File: src/rtl/neuron_pkg.sv
// Shared Q3.12 constants and encoder state type for the neuron core blocks.
package neuron_pkg;
  localparam int INT_W = 3;
  localparam int FRC_W = 12;
  localparam int W     = 1 + INT_W + FRC_W;

  localparam logic signed [W-1:0] V_TH_HALF = 16'sh0800;
  localparam logic signed [W-1:0] V_ZERO    = 16'sh0000;

  typedef enum logic [1:0] {HYST, ARMED, REFRAC} enc_state_t;
endpackage

File: src/rtl/spike_event_fifo.sv
// Event queue: registered storage, pointers with an extra wrap bit, registered count.
module spike_event_fifo #(
  parameter int WIDTH = 32,
  parameter int DEPTH = 8
) (
  input  logic                     clk,
  input  logic                     rst,
  input  logic                     push,
  input  logic                     pop,
  input  logic [WIDTH-1:0]         din,
  output logic [WIDTH-1:0]         dout,
  output logic [$clog2(DEPTH):0]   count,
  output logic                     full,
  output logic                     empty
);
  localparam int AW = $clog2(DEPTH);

  logic [WIDTH-1:0] mem [DEPTH];
  logic [AW:0]      wr_ptr, rd_ptr;
  logic             do_push, do_pop;

  assign empty   = (wr_ptr == rd_ptr);
  assign full    = (wr_ptr[AW] != rd_ptr[AW]) && (wr_ptr[AW-1:0] == rd_ptr[AW-1:0]);
  assign do_pop  = pop && !empty;
  // A pop in the same cycle frees the slot the push lands in.
  assign do_push = push && (!full || do_pop);
  assign dout    = mem[rd_ptr[AW-1:0]];

  always_ff @(posedge clk or posedge rst) begin
    if (rst) begin
      wr_ptr <= '0;
      rd_ptr <= '0;
      count  <= '0;
    end else begin
      if (do_push) wr_ptr <= wr_ptr + 1'b1;
      if (do_pop)  rd_ptr <= rd_ptr + 1'b1;
      case ({do_push, do_pop})
        2'b10:   count <= count + 1'b1;
        2'b01:   count <= count - 1'b1;
        default: count <= count;
      endcase
    end
  end

  always_ff @(posedge clk) begin
    if (do_push) mem[wr_ptr[AW-1:0]] <= din;
  end
endmodule

File: src/rtl/spike_event_encoder.sv
// Threshold-crossing spike detector with refractory/hysteresis gating and a timestamped event queue.
// Optional saturating spike counter enabled by defining SPIKE_COUNT_EN.
module spike_event_encoder
  import neuron_pkg::*;
#(
  parameter int                    W      = 16,
  parameter int                    TS_W   = 16,
  parameter int                    DEPTH  = 8,
  parameter logic signed [W-1:0]   V_TH   = V_TH_HALF,
  parameter logic signed [W-1:0]   V_LO   = V_ZERO,
  parameter int                    REFRAC = 8
) (
  input  logic                     clk,
  input  logic                     rst,
  input  logic                     v_valid,
  input  logic signed [W-1:0]      v,
  input  logic                     clr,
  output logic                     ev_valid,
  input  logic                     ev_ready,
  output logic [TS_W-1:0]          ev_ts,
  output logic [W-1:0]             ev_v,
  output logic                     ev_overflow,
  output logic [$clog2(DEPTH):0]   fifo_count,
  output logic [15:0]              spike_count
);
  localparam int RC_W = (REFRAC > 0) ? $clog2(REFRAC + 1) : 1;

  enc_state_t        state, state_nx;
  logic [RC_W-1:0]   rcnt, rcnt_nx;
  logic [TS_W-1:0]   ts;
  logic              fire, pop, full, empty, drop;
  logic [TS_W+W-1:0] head;

  always_ff @(posedge clk or posedge rst) begin
    if (rst) begin
      state <= HYST;
      rcnt  <= '0;
      ts    <= '0;
    end else begin
      state <= state_nx;
      rcnt  <= rcnt_nx;
      if (v_valid) ts <= ts + 1'b1;
    end
  end

  always_comb begin
    state_nx = state;
    rcnt_nx  = rcnt;
    fire     = 1'b0;
    if (v_valid) begin
      unique case (state)
        HYST:  if (v <= V_LO) state_nx = ARMED;
        ARMED: if (v >= V_TH) begin
          fire = 1'b1;
          if (REFRAC == 0) state_nx = HYST;
          else begin
            state_nx = neuron_pkg::REFRAC;
            rcnt_nx  = RC_W'(REFRAC);
          end
        end
        neuron_pkg::REFRAC: begin
          rcnt_nx = rcnt - 1'b1;
          if (rcnt == RC_W'(1)) state_nx = HYST;
        end
        default: state_nx = HYST;
      endcase
    end
  end

  assign pop  = ev_valid && ev_ready;
  assign drop = fire && full && !pop;

  spike_event_fifo #(.WIDTH(TS_W + W), .DEPTH(DEPTH)) u_fifo (
    .clk   (clk),
    .rst   (rst),
    .push  (fire),
    .pop   (pop),
    .din   ({ts, v}),
    .dout  (head),
    .count (fifo_count),
    .full  (full),
    .empty (empty)
  );

  // Storage is not reset, so the head is masked to zero while the queue is empty.
  assign ev_valid = !empty;
  assign ev_ts    = empty ? '0 : head[TS_W+W-1:W];
  assign ev_v     = empty ? '0 : head[W-1:0];

  always_ff @(posedge clk or posedge rst) begin
    if (rst)       ev_overflow <= 1'b0;
    else if (drop) ev_overflow <= 1'b1;
    else if (clr)  ev_overflow <= 1'b0;
  end

`ifdef SPIKE_COUNT_EN
  logic [15:0] sc;
  always_ff @(posedge clk or posedge rst) begin
    if (rst)                         sc <= '0;
    else if (clr)                    sc <= '0;
    else if (fire && sc != 16'hFFFF) sc <= sc + 1'b1;
  end
  assign spike_count = sc;
`else
  assign spike_count = '0;
`endif
endmodule

File: config.mk
export PLATFORM = ihp-sg13g2
export DESIGN_NAME = spike_event_encoder
export DESIGN_NICKNAME = d
export VERILOG_FILES = /design/src/rtl/neuron_pkg.sv /design/src/rtl/spike_event_fifo.sv /design/src/rtl/spike_event_encoder.sv
export SDC_FILE = /design/constraint.sdc
export NUM_CORES = 1
export LEC_CHECK = 0
export BUFFER_PORTS_ARGS = -buffer_cell sg13g2_buf_2
export CORE_AREA = 30 30 302 305
export CTS_CLUSTER_DIAMETER = 120
export DETAILED_ROUTE_END_ITERATION = 10
export DIE_AREA = 0 0 332 335
export HOLD_SLACK_MARGIN = 0.02
export PLACE_DENSITY_LB_ADDON = 0.05
export SLEW_MARGIN = 25
export SYNTH_ARGS = -nofsm -noshare
export SYNTH_HDL_FRONTEND = slang
export SYNTH_HIERARCHICAL = 1
export SYNTH_SLANG_ARGS = --single-unit
File: constraint.sdc
create_clock -name clk -period 4.8 [get_ports clk]
set_input_delay 0 -clock clk [delete_from_list [all_inputs] [get_ports clk]]
set_output_delay 0 -clock clk [all_outputs]
set_load 0.005 [all_outputs]
### Word level (Yosys, flattened, before mapping)

Memories as Yosys holds them, arrays and structs flattened.
Index checks and enable logic that the tools add are counted.

| storage, ports and cells | value |
|---|---|
| memories | 1 |
| logic and storage cells | 59 |
| bits in registers | 35 |
| input bits | 21 |
| bits in writable memories | 256 |

Memory list:

| name | words | bits a word | read ports | clocked after Yosys merged registers in | wr ports | RTL line | source |
|---|---|---|---|---|---|---|---|
| u_fifo.mem | 8 | 32 | 1 | 0 | 1 | spike_event_fifo.sv:18 | `logic [WIDTH-1:0] mem [DEPTH];` |

| operators by class | value |
|---|---|
| order comparisons | 2 |
| eq/ne operators | 11 |
| add/sub/neg operators | 6 |
| muxes and demuxes | 16 |
| reduce and logical (&&, ||, !) cells | 16 |

Operator list:

| operator | number |
|---|---|
| 16-bit two-way mux | 2 |
| 16-bit by 1-bit adder with 16-bit output (second input constant) | 1 |
| 16-bit by 13-bit greater-or-equal comparator with 1-bit output (second input constant) | 1 |
| 16-bit by 1-bit <= comparator with 1-bit output (second input constant) | 1 |
| 4-bit case mux with 2 select lines | 2 |
| 4-bit by 1-bit adder with 4-bit output (second input constant) | 3 |
| 4-bit by 1-bit subtractor with 4-bit output (second input constant) | 2 |
| 1-bit two-way mux | 7 |
| 1-bit logical AND | 6 |
| 2-bit two-way mux | 3 |
| 2-bit inequality test (second input constant) | 3 |
| 2-bit case mux with 3 select lines | 1 |
| 2-bit nonzero test | 3 |
| 2-bit by 1-bit equality test with 1-bit output (second input constant) | 2 |
| 2-bit equality test (second input constant) | 2 |
| 4-bit by 1-bit equality test with 1-bit output (second input constant) | 1 |
| 4-bit equality test | 1 |
| 4-bit two-way mux | 1 |
| 4-bit AND reduction | 1 |
| 3-bit equality test | 1 |
| 1-bit zero test | 3 |
| 3-bit AND reduction | 1 |
| 2-bit zero test | 1 |
| 1-bit logical OR | 1 |
| 1-bit inequality test | 1 |

### Logic depth before layout (Yosys ltp)

Gate-level depths: netlist (run 1).

| depth | value |
|---|---|
| depth in word-level cells | 8 |
| gate-level depth with buffers | 14 |

### By module

Netlist (run 1), hierarchy kept.

Modules (own cells, without submodules):

| module | area an instance (um^2) | times used | cells each | seq. area each (um^2) |
|---|---|---|---|---|
| spike_event_fifo | 23171.7 | 1 | 774 | 13129.0 |
| spike_event_encoder | 2440.3 | 1 | 157 | 1126.7 |

### Worst setup path before layout (run 1)

No wires, ideal clock.

| path | value |
|---|---|
| path type | reg-to-reg |
| start | reg u_fifo.rd_ptr[2] |
| end | mem u_fifo.mem[3][16] |
| library setup time | 0.122 ns |
| stages on the path, launching flop included | 15 |
| buffers on the path | 7 |
| arrival time | 1.557 ns |
| period minus slack after synthesis | 1.679 ns |
| setup slack | 3.121 ns |
| cell sequence | dfrbpq_1 -> buf_8 -> xnor2_1 -> nand4_1 -> buf_1 -> inv_1 -> buf_1 -> nor2b_1 -> buf_1 -> nand3b_1 -> buf_8 -> nand4_1 -> buf_8 -> buf_16 -> mux2_1 |

| on the way | value |
|---|---|
| cells in the longest elaborated chain, start to end | 8 |
| elaborated cells on any way between the ends | 11 |

Ends and longest elaborated chain:

| what | RTL line | source |
|---|---|---|
| from (decl) | spike_event_fifo.sv:19 | `logic [AW:0] wr_ptr, rd_ptr;` |
| from (signal assigned) | spike_event_fifo.sv:36 | `if (do_pop) rd_ptr <= rd_ptr + 1'b1;` |
| 4-bit equality test | spike_event_fifo.sv:22 | `assign empty = (wr_ptr == rd_ptr);` |
| net empty | spike_event_encoder.sv:31 | `logic fire, pop, full, empty, drop;` |
| 1-bit zero test | spike_event_encoder.sv:86 | `assign ev_valid = !empty;` |
| 1-bit logical AND | spike_event_encoder.sv:70 | `assign pop = ev_valid && ev_ready;` |
| net pop | spike_event_encoder.sv:31 |  |
| 1-bit logical AND | spike_event_fifo.sv:24 | `assign do_pop = pop && !empty;` |
| 1-bit logical OR | spike_event_fifo.sv:26 | `assign do_push = push && (!full \|\| do_pop);` |
| 1-bit logical AND | spike_event_fifo.sv:26 |  |
| 1-bit two-way mux | spike_event_fifo.sv:46 | `if (do_push) mem[wr_ptr[AW-1:0]] <= din;` |
| 1-bit two-way mux (not written as such) | spike_event_fifo.sv:46 |  |
| to (decl) | spike_event_fifo.sv:18 |  |

The timed path passes the listed nets, and every way through them passes these cells.

### Worst setup path in the final report (run 1)

| path | value |
|---|---|
| start | reg u_fifo.rd_ptr[2] |
| end | mem u_fifo.mem[3][30] |

Same word-level chain as after synthesis.

==> impl_metrics.json, run 1 <==
{
  "ir_worst_vdd_mv": 2.78,
  "synth_area_leaders": "dfrbpq_1 56%, mux2_1 21%, mux4_1 9.5%, buf_16 3.2%, buf_1 2.0%",
  "status": "finished clean",
  "grt_pass1_vias": 8589,
  "grt_max_degree": 9,
  "postSynthCellCount": 931,
  "drtPass1Iterations": 4,
  "antenna_found_initial": 0,
  "wl_metal4_microns": 96,
  "cts.clk_slew.worst_paths_ns": 0.03,
  "grt_pass1_wl_microns": 68900,
  "postCtsSetupBuffers": 0,
  "cts_tree": "done",
  "layout.area.seq_sq_um": 14300,
  "finalCriticalPeriod_ns": 2.74,
  "wl_metal2_microns": 23400,
  "wl_per_cell_microns": 35.7,
  "dr_wl_metal3_microns": 23000,
  "yosysTopAreaCell": "dfrbpq_1",
  "cts_sinks": 291,
  "hpwl_microns": 34000,
  "n_antenna_cell": 0,
  "final_area_sq_um": 29100,
  "clockRootBuffer": "buf_8",
  "place.gp.congestion": 0.496,
  "numCtsBuffers": 46,
  "syn_to_final_growth_pct": 13.7,
  "crit_start": "u_fifo/rd_ptr[2]",
  "grt-ovfl-total": 0,
  "hold_ws_ns": 0.0456,
  "vias": 7549,
  "drc_errors": 0,
  "yosysSeqAreaShare": 0.557,
  "r2r_start": "u_fifo/rd_ptr[2]",
  "fin_setup_tns_ns": 0,
  "yosysTopAreaCellShare": 0.557,
  "min_period_over_period": 0.571,
  "netlist_area_sq_um": 25600,
  "clk_latency_ns": 0.31,
  "hold_viol_final": 0,
  "placed_cell_area_sq_um": 27000,
  "die_h_microns": 335,
  "stdcell_count": 1302,
  "ys_ff_latch": 291,
  "port_buffers": 58,
  "fin_nets": 1321,
  "syn_area_per_cell_sq_um": 27.5,
  "endpoint_kind": "register",
  "drv_fanout": 0,
  "power_mw": 8.80,
  "max_slew_margin": 0.707,
  "cp.arrival_ns": 2.93,
  "final_common_cell": "dfrbpq_1",
  "cap_violations": 0,
  "finClkSkew_ns": 0.00846,
  "drive_above_1_share": 0.0891,
  "drtIter0Drc": 192,
  "tap_cells": 0,
  "worst_pin_slew_ns": 0.734,
  "worstSetupPathType": "register to register",
  "critPathMaxFanout": 8,
  "start_kind": "register",
  "die_x_microns": 332,
  "mostFrequentLayoutCells": "291 x dfrbpq_1, 290 x mux2_1, 256 x tiehi",
  "finalSetupViolCount": 0,
  "finalCoreUtilization": 0.394,
  "placed_cells": 1249,
  "num-fill-cells": 4417,
  "setup_slack_ns": 2.06,
  "min_path_type": "input port to async pin",
  "coreArea_sq_um": 73900,
  "multi_input_area_sq_um": 9410,
  "powerDensity_nw_per_um2": 302,
  "vias_per_cell": 5.80,
  "die-area_sq_um": 111000,
  "yosysWarnings": 4,
  "ys_types": 33,
  "synth_ff_type": "dfrbpq_1",
  "pre_cts_slack_ns": 1.99,
  "finalMaxSlewViolations": 0,
  "ctsHtreeMaxLevel": 3,
  "timing.fmax_ghz": 0.365,
  "crit_required_ns": 4.99,
  "rsz0062_at_grt": "no",
  "fp-row-count": 72,
  "detail-route-antenna-nets": 0,
  "finalWirelength_microns": 46500,
  "clock_path_buffers": 3,
  "p_leak_nw": 2980,
  "start_util": 0.346,
  "io_pins": 75,
  "globalRouteTotalUtil": 0.0547
}
-- path summary, 6_finish.rpt --
path | end | cells past startpoint | slack, ns
min in group clk | u_fifo/mem[5][4] | 3 | 0.07
worst min-delay path | u_fifo/rd_ptr[2] | 2 | 0.05
max in group asynchronous | rcnt[1] | 4 | 4.19
worst max-delay path | u_fifo/mem[3][30] | 11 | 2.06
worst min register to register | u_fifo/count[3] | 1 | 0.28
worst max register to register | u_fifo/mem[3][30] | 11 | 2.06
-- Yosys cell counts, types with 4 or more instances --
cell type  count
nand2_1       12
a21oi_1        4
inv_1         13
buf_16        18
a21o_1         4
xnor2_1       29
buf_1         70
xor2_1         5
nor2b_1       37
dfrbpq_1     291
buf_8         21
mux2_1       290
nand3_1       13
buf_2          5
mux4_1        64
and2_1         4
nand4_1       13
nor2_1         5
o21ai_1        8
-- flip-flops by register name, indices dropped and copies added (netlist names) --
name           cells
rcnt               4
ev_overflow        1
u_fifo/rd_ptr      4
state              2
u_fifo/wr_ptr      4
ts                16
u_fifo/mem       256
u_fifo/count       4
-- critical path, stage by stage (launching register included) --
cell,delay [ns]
dfrbpq_1,0.28
xnor2_1,0.17
nand4_1,0.28
inv_1,0.23
nor2b_1,0.09
nand3b_1,0.18
buf_1,0.18
nand4_1,0.15
buf_1,0.28
buf_1,0.29
buf_1,0.28
mux2_1,0.21
-- layer usage --
| layer | vias to the layer above | part of all wire | track usage |
|---|---|---|---|
| Metal2 | 3444 | 0.50 | 0.122 |
| Metal5 | - | 0 | 0 |
| Metal4 | 0 | 0.0021 | 0 |
| Metal3 | 9 | 0.49 | 0.0991 |
| Metal1 | 4096 | - | - |
-- timing repair --
item,in CTS,in global routing
hold endpoints to repair,5,0
hold buffers,3,0
gates resized for setup,0,0
-- cell type report --
cell class | instances | area share
tie cells | 272 | 0.0678
clock buffers | 50 | 0.0712
repair buffers | 165 | 0.0457
inverters | 13 | 0.00243
flip-flops and latches | 291 | 0.490
multi-input cells | 511 | 0.323
-- power by group --
part	internal, mW	switching [mW]
Clock	1.37	0.733
Combinational	1.33	0.799
Sequential	4.27	0.281
-- cells by family after synthesis --
family / count (synthesis) / share of synthesized area
mux: 354 / 0.301
buf+inv: 127 / 0.0756
compound gates: 19 / 0.00750
simple gates: 104 / 0.0398
flops: 291 / 0.557
other cells: 2 / 0.000567
xor+xnor: 34 / 0.0193
Power figures use the tool's default switching activity.
==> run 2: changes to the inputs <==
==> constraint.sdc (replaced) <==
create_clock -name clk -period 2.2 [get_ports clk]
set_input_delay 0 -clock clk [delete_from_list [all_inputs] [get_ports clk]]
set_output_delay 0 -clock clk [all_outputs]
set_load 0.005 [all_outputs]
==> impl_metrics.json, run 2 (synthesis gave the netlist of run 1 again) <==
{
  "grt_pass1_vias": 8806,
  "status": "finished clean",
  "finalSetupViolCount": 0,
  "final_common_cell": "dfrbpq_1",
  "detail-route-antenna-nets": 0,
  "clockRootBuffer": "buf_8",
  "vias_per_cell": 5.74,
  "drtIter0Drc": 189,
  "critPathMaxFanout": 8,
  "min_path_type": "input port to register",
  "fin_nets": 1346,
  "wl_per_cell_microns": 35.7,
  "numCtsBuffers": 46,
  "drv_fanout": 0,
  "vias": 7617,
  "min_period_over_period": 0.918,
  "finalMaxSlewViolations": 0,
  "p_leak_nw": 2970,
  "finalWirelength_microns": 47300,
  "hold_viol_final": 0,
  "fp-row-count": 72,
  "cts_sinks": 291,
  "crit_required_ns": 2.20,
  "grt-ovfl-total": 0,
  "ctsHtreeMaxLevel": 3,
  "cp.arrival_ns": 2.02,
  "finClkSkew_ns": 0.0117,
  "place.gp.congestion": 0.498,
  "die_x_microns": 332,
  "timing.fmax_ghz": 0.495,
  "fin_setup_tns_ns": 0,
  "die_h_microns": 335,
  "largest_reg_flops": 256,
  "tap_cells": 0,
  "finalCriticalPeriod_ns": 2.02,
  "endpoint_kind": "output pin",
  "hold_ws_ns": 0.0678,
  "n_antenna_cell": 0,
  "globalRouteTotalUtil": 0.0564,
  "worst_pin_slew_ns": 0.475,
  "coreArea_sq_um": 73900,
  "setup_slack_ns": 0.180,
  "pre_cts_slack_ns": 0.218,
  "max_slew_margin": 0.810,
  "antenna_found_initial": 0,
  "mostFrequentLayoutCells": "291 x dfrbpq_1, 290 x mux2_1, 256 x tiehi",
  "worstSetupPathType": "register to output pin",
  "drtPass1Iterations": 4,
  "grt_max_degree": 9,
  "cts.clk_slew.worst_paths_ns": 0.03,
  "die-area_sq_um": 111000,
  "syn_to_final_growth_pct": 15.1,
  "powerDensity_nw_per_um2": 654,
  "clk_latency_ns": 0.32,
  "cap_violations": 0,
  "hpwl_microns": 34200,
  "grt_pass1_wl_microns": 70700,
  "drc_errors": 0,
  "start_util": 0.346,
  "port_buffers": 58,
  "start_kind": "register",
  "ir_worst_vdd_mv": 6.73,
  "cts_tree": "done",
  "power_mw": 19.3,
  "rsz0062_at_grt": "no",
  "io_pins": 75,
  "drive_above_1_share": 0.112,
  "clock_path_buffers": 3
}
==> run 2: changes by cell type in the layout (fill, tap and decap cells not counted) <==
| cell | previous run | this run |
|---|---|---|
| buf_2 | 59 | 82 |
| buf_1 | 103 | 92 |
| buf_4 | 0 | 5 |
| buf_8 | 9 | 14 |
| dlygate4sd3_1 | 3 | 6 |
==> run 2: path summary, 6_finish.rpt <==
path,from,end,slack (ns),cells past startpoint
worst max register to register,u_fifo/wr_ptr[1],u_fifo/mem[4][23],0.32,9
worst min-delay path,v[14],u_fifo/mem[3][14],0.07,3
max in group asynchronous,rst,rcnt[2],1.30,5
worst max-delay path,u_fifo/rd_ptr[0],ev_v[5],0.18,7
worst min register to register,u_fifo/count[3],u_fifo/count[3],0.28,1
min in group asynchronous,rst,ts[5],0.29,3
==> run 2: area by class of cell <==
type                            instances  area (sq um)
Tie cell                              272          1970
Multi-Input combinational cell        511          9410
Inverter                               13          70.8
Sequential cell                       291         14300
Fill cell                            4386         44500
Clock buffer                           50          2070
Timing Repair Buffer                  190          1700
==> run 2: metrics by stage <==
stage | utilization | cells | cell area [sq um]
finish | 0.399 | 1327 | 29500
global route | 0.399 | 1327 | 29500
CTS | 0.398 | 1321 | 29400
detailed placement | 0.368 | 1265 | 27200
global placement | 0.368 | 1265 | 27200
floorplan | - | 1201 | 27600
==> run 2: repair_timing <==
item,in CTS,in global routing
endpoints found under the setup margin,8,42
hold buffers,6,0
pin swaps,0,0
endpoints found under the hold margin,15,0
setup buffers,0,6
resized for setup,3,3
==> run 2: worst max-delay path, cell delays in order (launching register included) <==
cell and delay (ns):
dfrbpq_1 0.19, buf_2 0.19, buf_1 0.39, buf_1 0.32, mux4_1 0.30, mux2_1 0.12, nor2b_1 0.09, buf_2 0.10
==> run 2: power breakdown <==
group	switching, mW	internal (mW)
Combinational	1.78	2.94
Clock	1.63	3.00
Sequential	0.597	9.33
==> run 2: layer usage <==
metal,track usage,wire (microns)
Metal2,0.123,23400
Metal3,0.104,23900
Metal4,0,114
Metal5,0,0
